--- config.mk ---
export PLATFORM = asap7
export DESIGN_NAME = memory_arbiter_ctrl
export DESIGN_NICKNAME = d
export VERILOG_FILES = /design/src/rtl/caches_pkg.sv /design/src/rtl/mem_arb_watchdog.sv /design/src/rtl/memory_arbiter_ctrl.sv
export SDC_FILE = /design/constraint.sdc
export NUM_CORES = 1
export LEC_CHECK = 0
export BUFFER_PORTS_ARGS = -buffer_cell BUFx2_ASAP7_75t_R
export CAP_MARGIN = 20
export CORE_MARGIN = 1
export CORE_UTILIZATION = 35
export CORNER = BC
export CTS_CLUSTER_DIAMETER = 5
export DETAILED_ROUTE_END_ITERATION = 12
export MAX_ROUTING_LAYER = M5
export PLACE_DENSITY = 0.79
export SLEW_MARGIN = 5
export SYNTH_ARGS = -nofsm -noshare
export SYNTH_HDL_FRONTEND = slang
export SYNTH_SLANG_ARGS = --single-unit
--- constraint.sdc ---
# times in ps, capacitances in fF
create_clock -name CLK -period 540 [get_ports CLK]
set_input_delay 27 -clock CLK [delete_from_list [all_inputs] [get_ports CLK]]
set_output_delay 27 -clock CLK [all_outputs]
set_load 2 [all_outputs]
--- src/rtl/caches_pkg.sv ---
// rtl/caches_pkg.sv - shared cache/RAM types and arbiter state encoding.
package caches_pkg;
  typedef logic [31:0] word_t;

  typedef enum logic [1:0] {
    FREE   = 2'd0,
    BUSY   = 2'd1,
    ACCESS = 2'd2,
    ERROR  = 2'd3
  } ramstate_t;

  typedef enum logic [2:0] {
    IDLE    = 3'd0,
    D_LOAD  = 3'd1,
    D_STORE = 3'd2,
    I_LOAD  = 3'd3,
    ERR     = 3'd4
  } arb_state_t;

  localparam int ARB_TIMEOUT_DEFAULT = 64;
endpackage

--- src/rtl/mem_arb_watchdog.sv ---
// rtl/mem_arb_watchdog.sv - grant watchdog; expired while enabled at TIMEOUT_CYCLES-1.
module mem_arb_watchdog #(
  parameter int TIMEOUT_CYCLES = 64
) (
  input  logic CLK,
  input  logic RST,
  input  logic clear,
  input  logic enable,
  output logic expired
);
  localparam int CW = (TIMEOUT_CYCLES > 1) ? $clog2(TIMEOUT_CYCLES) : 1;
  localparam logic [CW-1:0] LIMIT = CW'(TIMEOUT_CYCLES - 1);

  logic [CW-1:0] count;

  always_ff @(posedge CLK or posedge RST) begin
    if (RST) begin
      count <= '0;
    end else if (clear) begin
      count <= '0;
    end else if (enable && (count != LIMIT)) begin
      count <= count + 1'b1;
    end
  end

  assign expired = enable && (count == LIMIT);
endmodule

--- src/rtl/memory_arbiter_ctrl.sv ---
// rtl/memory_arbiter_ctrl.sv - shares one RAM port between icache fetches and dcache loads/stores.
module memory_arbiter_ctrl
  import caches_pkg::*;
#(
  parameter int TIMEOUT_CYCLES = ARB_TIMEOUT_DEFAULT,
  parameter bit IFAIR          = 1'b1
) (
  input  logic      CLK,
  input  logic      RST,
  input  logic      iREN,
  input  logic      dREN,
  input  logic      dWEN,
  input  word_t     iaddr,
  input  word_t     daddr,
  input  word_t     dstore,
  input  word_t     ramload,
  input  ramstate_t ramstate,
  input  logic      ramBUSY,
  output logic      iwait,
  output logic      dwait,
  output word_t     iload,
  output word_t     dload,
  output word_t     ramaddr,
  output word_t     ramstore,
  output logic      ramREN,
  output logic      ramWEN,
  output logic      load_done,
  output logic      store_done,
  output logic      arb_error
);
  arb_state_t state, state_next;
  logic       last_d, last_d_next;
  logic       grant, owner_req, done, expired;

  assign grant = (state == D_LOAD) || (state == D_STORE) || (state == I_LOAD);

  mem_arb_watchdog #(.TIMEOUT_CYCLES(TIMEOUT_CYCLES)) u_watchdog (
    .CLK    (CLK),
    .RST    (RST),
    .clear  (state_next != state),
    .enable (grant),
    .expired(expired)
  );

  always_ff @(posedge CLK or posedge RST) begin
    if (RST) begin
      state  <= IDLE;
      last_d <= 1'b0;
    end else begin
      state  <= state_next;
      last_d <= last_d_next;
    end
  end

  always_comb begin
    state_next  = state;
    last_d_next = last_d;
    owner_req   = 1'b0;
    done        = 1'b0;
    iwait       = 1'b1;
    dwait       = 1'b1;
    iload       = '0;
    dload       = '0;
    ramaddr     = '0;
    ramstore    = '0;
    ramREN      = 1'b0;
    ramWEN      = 1'b0;
    load_done   = 1'b0;
    store_done  = 1'b0;

    if (state == IDLE) begin
      // Fairness: after a data grant a pending fetch jumps ahead of data requests.
      if (IFAIR && last_d && iREN) begin
        state_next  = I_LOAD;
        last_d_next = 1'b0;
      end else if (dWEN) begin
        state_next  = D_STORE;
        last_d_next = 1'b1;
      end else if (dREN) begin
        state_next  = D_LOAD;
        last_d_next = 1'b1;
      end else if (iREN) begin
        state_next  = I_LOAD;
        last_d_next = 1'b0;
      end
    end else if (grant) begin
      owner_req = (state == D_LOAD)  ? dREN :
                  (state == D_STORE) ? dWEN : iREN;
      done      = owner_req && (ramstate == ACCESS) && !ramBUSY;
      ramaddr   = (state == I_LOAD) ? iaddr : daddr;
      ramREN    = owner_req && (state != D_STORE);
      ramWEN    = owner_req && (state == D_STORE);
      if (state == D_STORE) ramstore = dstore;

      // A dropped request aborts the access quietly; completion wins over a same-cycle timeout.
      if (ramstate == ERROR) state_next = ERR;
      else if (!owner_req || done) state_next = IDLE;
      else if (expired) state_next = ERR;

      if (done) begin
        if (state == I_LOAD) begin
          iwait = 1'b0;
          iload = ramload;
        end else if (state == D_LOAD) begin
          dwait     = 1'b0;
          dload     = ramload;
          load_done = 1'b1;
        end else begin
          dwait      = 1'b0;
          store_done = 1'b1;
        end
      end
    end
  end

  assign arb_error = (state == ERR);
endmodule

* Word-level counts from Yosys, hierarchy flattened
Cells that the tools add are included.
** Word-level totals
- Bits in read-only memories :: 0
- Register bits :: 10
- Output and inout port bits :: 135
- Input bits :: 136
- Logic and storage cells :: 84
- Bits in writable memories :: 0
- Latch bits :: 0
- Memories kept :: 0
** Operators by class
- Div/mod/pow operators :: 0
- Multipliers :: 0
- Reductions and logical operators :: 16
- Bitwise operators :: 0
- Shift-type cells :: 0
- Magnitude comparators :: 0
- Equal/unequal tests :: 10
- Mux-type cells :: 54
- Add/subtract/negate cells :: 1
** Operators with widths (count)
- $mux W32 :: 15
- $mux W1 :: 28
- $mux W3 :: 9
- $mux W6 :: 2
- $logic_and A1 B1 Y1 :: 7
- $add A6 B1 Y6 const B :: 1
- $eq A3 B2 Y1 const B :: 2
- $eq A6 B6 Y1 const B :: 1
- $ne A6 B6 Y1 const B :: 1
- $eq A2 B2 Y1 const B :: 2
- $reduce_bool A4 Y1 :: 1
- $eq A3 B1 Y1 const B :: 1
- $eq A3 B3 Y1 const B :: 1
- $logic_not A3 Y1 :: 1
- $logic_or A1 B1 Y1 :: 3
- $ne A3 B2 Y1 const B :: 1
- $ne A3 B3 Y1 :: 1
- $logic_not A1 Y1 :: 2
- $reduce_and A2 Y1 :: 1
- $reduce_bool A2 Y1 :: 1

* Logic depth before layout (Yosys ltp)
Gate-level depths: netlist of run 1.
- Depth in word-level cells :: 12
- Mapped depth :: 7
- Gate-level depth less buffers :: 6

* Modules after synthesis
A second synthesis of run 1 with hierarchy kept.
** Unflattened totals
- Cell total of the unflattened synthesis :: 311
- Area total of the unflattened synthesis :: 31.391 um^2
** By module, submodules not included
- memory_arbiter_ctrl :: area an instance 26.346 um^2, cells each 276, seq. area each 1.516 um^2, times used 1
- mem_arb_watchdog :: area an instance 5.045 um^2, cells each 35, seq. area each 2.274 um^2, times used 1

* Worst setup path before layout of run 1
OpenSTA, ideal clock, no wires.
- Kind :: register -> output
- Start point :: register state[2]
- End point :: output port dload[22]
- Buffers on the path :: 1
- Path slack :: 319.6 ps
- Required time :: 513.0 ps
- Arrival :: 193.4 ps
- Cell stages (with the launch flop) :: 8
- Path through :: DFFASRHQNx1 -> INVx1 -> OAI21x1 -> OA211x2 -> NOR2x2 -> AND5x2 -> BUFx6f -> AND3x2
** On the way
- Word-level cells in the longest chain between the ends :: 8
- Elaborated cells on any way between the ends :: 15
- Classes of those cells :: 3 x eq/ne; 7 x mux; 5 x reduce/logical
** Ends and longest elaborated chain
- from (decl) :: RTL line memory_arbiter_ctrl.sv:31 : arb_state_t state, state_next;
- from (signal assigned) :: RTL line memory_arbiter_ctrl.sv:50 : state <= state_next;
- $eq A3 B2 Y1 :: RTL line memory_arbiter_ctrl.sv:35, memory_arbiter_ctrl.sv:88
- $mux W1 :: RTL line memory_arbiter_ctrl.sv:88 : (state == D_STORE) ? dWEN : iREN;
- $mux W1 :: RTL line memory_arbiter_ctrl.sv:87 : owner_req = (state == D_LOAD) ? dREN :
- $logic_and A1 B1 Y1 (2 in a row) :: RTL line memory_arbiter_ctrl.sv:89 : done = owner_req && (ramstate == ACCESS) && !ramBUSY;
- $mux W32 :: RTL line memory_arbiter_ctrl.sv:100 : if (done) begin
- $mux W32 :: RTL line memory_arbiter_ctrl.sv:86 : end else if (grant) begin
- $mux W32 (*) :: RTL line memory_arbiter_ctrl.sv:71 : if (state == IDLE) begin
- to (decl) :: RTL line memory_arbiter_ctrl.sv:22 : output word_t dload,
Every way passes the cells marked *; elsewhere a longest branch is shown, timed or not.

* Worst setup path after layout of run 1
- Start point :: register state[1]
- End point :: output port iload[23]
** On the way
- Word-level cells in the longest chain between the ends :: 8
- Elaborated cells on any way between the ends :: 14
- Classes of those cells :: 3 x eq/ne; 6 x mux; 5 x reduce/logical
** Ends and longest elaborated chain
- $eq A3 B2 Y1 :: RTL line memory_arbiter_ctrl.sv:35, memory_arbiter_ctrl.sv:88
- $mux W1 :: RTL line memory_arbiter_ctrl.sv:88
- $mux W1 :: RTL line memory_arbiter_ctrl.sv:87
- $logic_and A1 B1 Y1 (2 in a row) :: RTL line memory_arbiter_ctrl.sv:89
- $mux W32 :: RTL line memory_arbiter_ctrl.sv:100
- $mux W32 :: RTL line memory_arbiter_ctrl.sv:86
- $mux W32 (*) :: RTL line memory_arbiter_ctrl.sv:71
- to (decl) :: RTL line memory_arbiter_ctrl.sv:21 : output word_t iload,
Marked as above.

==> results of run 1 <==
==> final timing paths <==
kind | cells past startpoint | endpoint | slack, ps | startpoint
setup / recovery | 5 | iload[23] | 168 | state[1]
hold / removal | 2 | u_watchdog.count[1] | 8 | RST
setup reg to reg | 4 | u_watchdog.count[4] | 291 | state[1]
hold reg to reg | 1 | u_watchdog.count[4] | 44 | u_watchdog.count[4]
max in group asynchronous | 2 | u_watchdog.count[3] | 519 | RST
min in group CLK | 3 | last_d | 19 | iREN
==> flip-flops by register name, summed over array words and instances (netlist names) <==
name / flops
u_watchdog.count: 6
state: 3
last_d: 1
==> worst register-to-register path, delay by kind of cell, from the launching register on <==
family / cells / stage delay [ps]
AOI/OAI and AO/OA: 1 / 9
DFF: 1 / 75
and+or+nand+nor: 3 / 159
==> stage by stage <==
step | util | setup slack, ps | total power, mW
after CTS | 0.594 | 170 | 0.145
after global placement | 0.590 | 209 | 0.119
after floorplan | - | 320 | 0.0949
final | 0.594 | 168 | 0.146
after detailed placement | 0.590 | 205 | 0.120
after global routing | 0.594 | 156 | 0.151
==> cells by family after synthesis <==
logic type | Yosys count | synth area share
xor+xnor | 3 | 0.0163
buf+inv | 42 | 0.101
flops | 10 | 0.125
simple gates | 191 | 0.568
other cells | 1 | 0.00144
compound gates | 57 | 0.188
==> layout make-up <==
class / instances / area (um2)
Clock buffer: 4 / 0.394
Fill cell: 527 / 34.4
Inverter: 14 / 0.656
Multi-Input combinational cell: 251 / 23.4
Sequential cell: 10 / 3.79
Tap cell: 68 / 1.98
Tie cell: 10 / 0.437
Timing Repair Buffer: 270 / 19.7
==> layer usage <==
metal,vias to the layer above,routed length [um],track usage
M3,348,458,0.182
M6,0,0,-
M7,-,0,-
M1,1522,-,-
M2,1691,344,0.199
M4,168,194,0.0556
M5,0,156,0.0723
==> cell usage after synthesis (all sizes together) (2+ instances only) <==
master | number | area share
AND2 | 99 | 0.29
AND3 | 72 | 0.21
AO21 | 38 | 0.11
BUF | 28 | 0.080
INV | 14 | 0.022
DFFASRHQN | 10 | 0.12
NOR2 | 8 | 0.025
OA21 | 5 | 0.017
OAI21 | 5 | 0.019
OR3 | 5 | 0.014
NAND2 | 3 | 0.0086
AO22 | 2 | 0.0086
AO32 | 2 | 0.0077
AOI211 | 2 | 0.012
OR5 | 2 | 0.0077
XNOR2 | 2 | 0.011
==> power by group <==
group	internal [mW]	switching (mW)	total [mW]
clock network	0.0157	0.00994	0.0256
registers	0.0327	0.0166	0.0493
logic	0.0406	0.0299	0.0705
total	0.0890	0.0565	0.146
==> reports/results.txt, run 1 <==
Crit-path max FO = 33
Cells after Synth = 304
Root Buffer = BUFx2
CP dominant cell by count = AND3x1
Worst Path Required = 513 ps
Via count = 3729
Setup TNS = 0 ps
Core ar. = 84.8 um2
Leakage = 33.8 nW
Largest net degree at the start of global routing = 98
Layout Nets = 696
Number of I/O pins = 271
Worst-Margin Slew = 289 ps
Residual DRC = 0
First-pass GRT wire length = 1700 um
Synthesis warning total = 1
Post-layout instance area = 50.4 um2
Final setup vio count = 0
DP Area = 50.0 um2
DR pass1 iterations = 2
Most frequent cells in the layout = BUFx2, AND2x2, AND3x1
Buf+Inv Stages, Crit Path = 2
Clock Path Buffers = 2
Max Slew Vio Count = 0
GP Congestion = 0.624
PwrDens = 2890 nW/um2
Die Span Y = 11.3 um
CTS tree = done
CP startpoint kind = flip-flop
Inst Count DP = 623
CP max-delay cell = AND3x1
Primary FF master, synth = DFFASRHQNx1
Area Overhead vs Synth = 66.0%
Worst path cell trace = INVx1 -> AND3x1 -> AND3x1 -> AND3x1 -> BUFx2
CP max stage delay = 89 ps
Synthesized area per cell = 0.0999 um2
H-tree levels = 1
Crit path DAT = 345 ps
Most common cell after layout, fill and taps aside = BUFx2
CP Capture Type = output port
CTS Hold Buffers Added = 0
Total track usage = 0.133
Synth cell types = 31
CTS Buf Count = 3
Mapped Area = 30.4 um2
Initial Utilization = 0.358
Fin Hold WS = 8.37 ps
Final ANT Viol Nets = 0
Post-synthesis register bit count = 10
Sequential share of the synthesized area = 0.125
Clock sink total = 10
GRT Residual Overflow = 0
Post-CTS Setup Repair Bufs = 0
Drt wl/cell = 1.84 um
Clock insertion delay at the later pin of the skew report = 29 ps
Final hold vios = 0
Ys async rst share = 1.00
RSZ-0062 raised after global routing = no
HP Class = input port to async pin
Max Fclk = 2690 MHz
PortBufs = 270
Post-CTS Resized = 0
Clock Skew = 1.88 ps
Share of layout cells above drive strength 1 = 0.714
Top delay family on crit path = simple AND/OR/NAND/NOR gates
Vias in the first global route = 3732
Detailed-route vias per instance = 5.95
Diodes inserted = 0
VDD IR max = 0.994 mV
Min Tclk post-route = 372 ps
Fin crit share = 0.688
Die width = 11.3 um
# rows = 34
WL final = 1150 um
Drt initial violations = 71
Crit path kind = flip-flop to output port
Slew Limit Headroom = 0.0977
Detailed Place HPWL = 998 um
Status = completed
Final Non-Filler Cells = 627
Clock-pin slew on the worst setup and hold paths = 15 ps
Max_cap viols = 0
Die area = 128 um2
(Power assumes the default switching activity.)
==> inputs of run 2 (changes only) <==
--- a/config.mk
+++ b/config.mk
@@ -8,12 +8,12 @@
 export BUFFER_PORTS_ARGS = -buffer_cell BUFx2_ASAP7_75t_R
 export CAP_MARGIN = 20
 export CORE_MARGIN = 1
-export CORE_UTILIZATION = 35
+export CORE_UTILIZATION = 33
 export CORNER = BC
 export CTS_CLUSTER_DIAMETER = 5
 export DETAILED_ROUTE_END_ITERATION = 12
 export MAX_ROUTING_LAYER = M5
-export PLACE_DENSITY = 0.79
+export PLACE_DENSITY = 0.78
 export SLEW_MARGIN = 5
 export SYNTH_ARGS = -nofsm -noshare
 export SYNTH_HDL_FRONTEND = slang
==> constraint.sdc (replaced) <==
# times in ps, capacitances in fF
create_clock -name CLK -period 300 [get_ports CLK]
set_input_delay 15 -clock CLK [delete_from_list [all_inputs] [get_ports CLK]]
set_output_delay 15 -clock CLK [all_outputs]
set_load 2 [all_outputs]
==> run 2 against run 1 <==
Effect of this change: sequential cell count unchanged; hold slack worse by 2.7 ps; clock-buffer cell count unchanged; combinational power up 91%; die area up 5.0%; first-iteration DRC count up 9.9%; register-to-register slack worse by 220 ps; largest cell class unchanged; highest routed layer unchanged.
==> reports/results.txt, run 2 (same netlist as run 1, synthesis figures left out) <==
Status = completed
CP startpoint kind = flip-flop
Storage element area = 3.79 um2 (unchanged)
Core ar. = 90.3 um2 (+6.6%)
Clock Skew = 2.33 ps (+0.456 ps)
Detailed Place HPWL = 1010 um (+0.85%)
Layout Nets = 705 (+1.3%)
WL final = 1170 um (+1.1%)
Worst Path Required = 285 ps (-228 ps)
CTS Buf Count = 3 (unchanged)
H-tree levels = 1 (unchanged)
Clock insertion delay at the later pin of the skew report = 30 ps (about the same)
Share of layout cells above drive strength 1 = 0.718 (+0.00454)
CP max-delay cell = DFFASRHQNx1
# rows = 35 (+2.9%)
Clock-pin slew on the worst setup and hold paths = 16 ps (about the same)
Max Fclk = 3440 MHz
Post-layout instance area = 51.3 um2 (+1.9%)
HP Class = input port to flip-flop
Die area = 134 um2 (+5.0%)
Vias in the first global route = 3722 (-0.27%)
Worst-Margin Slew = 96.5 ps (-192 ps)
Residual DRC = 0 (unchanged)
RSZ-0062 raised after global routing = no
Clock Path Buffers = 2 (unchanged)
First-pass GRT wire length = 1780 um (+5.2%)
M2 Wirelength = 387 um (+13%)
Initial Utilization = 0.336 (-0.0220)
Post-CTS Setup Repair Bufs = 0 (unchanged)
DP Area = 50.9 um2 (+1.7%)
Crit path kind = flip-flop to output port
Via count = 3897 (+4.5%)
Drt initial violations = 78 (+9.9%)
Final Core Density = 0.568 (-0.0261)
Total track usage = 0.130 (-0.00270)
Die Span Y = 11.6 um (+2.5%)
Number of I/O pins = 271 (unchanged)
Routed wl M3 = 459 um (+0.22%)
Area Overhead vs Synth = 69.1%
Inst Count DP = 633 (+1.6%)
Slew Limit Headroom = 0.698 (+0.601)
GRT Residual Overflow = 0 (unchanged)
Fillers = 513 (-2.7%)
CTS tree = done
PwrDens = 5170 nW/um2 (+79%)
Post-CTS Resized = 0 (unchanged)
Diodes inserted = 0 (unchanged)
Min Tclk post-route = 291 ps
Max Slew Vio Count = 0 (unchanged)
VDD IR max = 1.86 mV (+87%)
GP Congestion = 0.634 (+1.6%)
Die width = 11.6 um (+2.5%)
Beginning of the critical path = state[1]
Root Buffer = BUFx2
Biggest regs = u_watchdog.count x6, state x3, last_d x1
Crit-path max FO = 33 (unchanged)
Wire length on M4 = 169 um (-13%)
CP Capture Type = output port
Final Non-Filler Cells = 638 (+1.8%)
Drt wl/cell = 1.83 um (-0.62%)
Max FFs per register = 6 (unchanged)
CP max stage delay = 57 ps (-32 ps)
PortBufs = 270 (unchanged)
DR top layer = M5
Detailed-route vias per instance = 6.11 (+2.7%)
Setup TNS = 0 ps (unchanged)
Clock sink total = 10 (unchanged)
Most common cell after layout, fill and taps aside = BUFx2
Max_cap viols = 0 (unchanged)
DR pass1 iterations = 4 (+2)
Reg2reg start = state[1]
Crit path DAT = 276 ps (-68 ps)
Multi-input logic area = 23.4 um2 (unchanged)
Largest reg by FF count = u_watchdog.count
Largest net degree at the start of global routing = 40 (-59%)
Final ANT Viol Nets = 0 (unchanged)
Final hold vios = 0 (unchanged)
Fin crit share = 0.970
Worst path cell trace = BUFx3 -> OAI21x1 -> OA211x2 -> NOR2x2 -> AND5x2 -> AND3x2 -> BUFx2
Final setup vio count = 0 (unchanged)
Min-delay src = iREN
Leakage = 34.9 nW (+3.3%)
Most frequent cells in the layout = BUFx2, AND2x2, AND3x1
## run 2: cell count changes in the layout (fill, tap and decap cells not counted)
cell    delta
BUFx3      +6
BUFx6f     +2
BUFx2      +1
## run 2: area by class of cell
| type | count | area share |
|---|---|---|
| flip-flops and latches | 10 | 0.0738 |
| well taps | 70 | 0.0398 |
| tie cells | 10 | 0.00852 |
| repair buffers | 279 | 0.401 |
| multi-input cells | 251 | 0.457 |
| clock buffers | 4 | 0.00767 |
| inverters | 14 | 0.0128 |
## run 2: metrics by stage
stage	setup slack, ps	hold slack [ps]	total power, mW
6_report	8.93	5.68	0.266
2_1_floorplan	91.6	13.1	0.171
4_1_cts	9.53	5.13	0.266
5_1_grt	3.20	5.44	0.275
3_3_place_gp	47.7	28.7	0.216
3_5_place_dp	44.8	29.2	0.219
## run 2: report_power, final
group          leakage [nW]  switching, mW  internal (mW)
clock                 0.283         0.0189         0.0283
combinational          33.5         0.0599         0.0753
sequential             1.09         0.0243         0.0589
## run 2: routing by layer
layer | global-route usage | up-vias
M7 | - | -
M6 | - | 0
M5 | 0.0717 | 0
M4 | 0.0488 | 159
M3 | 0.169 | 380
M2 | 0.209 | 1819
M1 | - | 1539
## run 2: worst paths after layout
check,slack [ps],cells after the start,endpoint
max in group asynchronous,278,3,u_watchdog.count[4]
min in group asynchronous,7,3,last_d
min,6,3,last_d
max,9,7,dload[25]
max reg2reg,71,7,u_watchdog.count[3]
min reg2reg,45,1,u_watchdog.count[4]
## run 2: repair_timing
item / 4_1_cts / 5_1_grt
hold buffers: 1 / 0
endpoints found under the hold margin: 10 / 0
endpoints found under the setup margin: 0 / 8
## run 2: critical path, delay by kind of cell, from the launching register on
kind,cells,cell delay [ps]
and+or+nand+nor,3,95
buffers and inverters,2,41
DFF,1,57
AOI/OAI and AO/OA,2,39
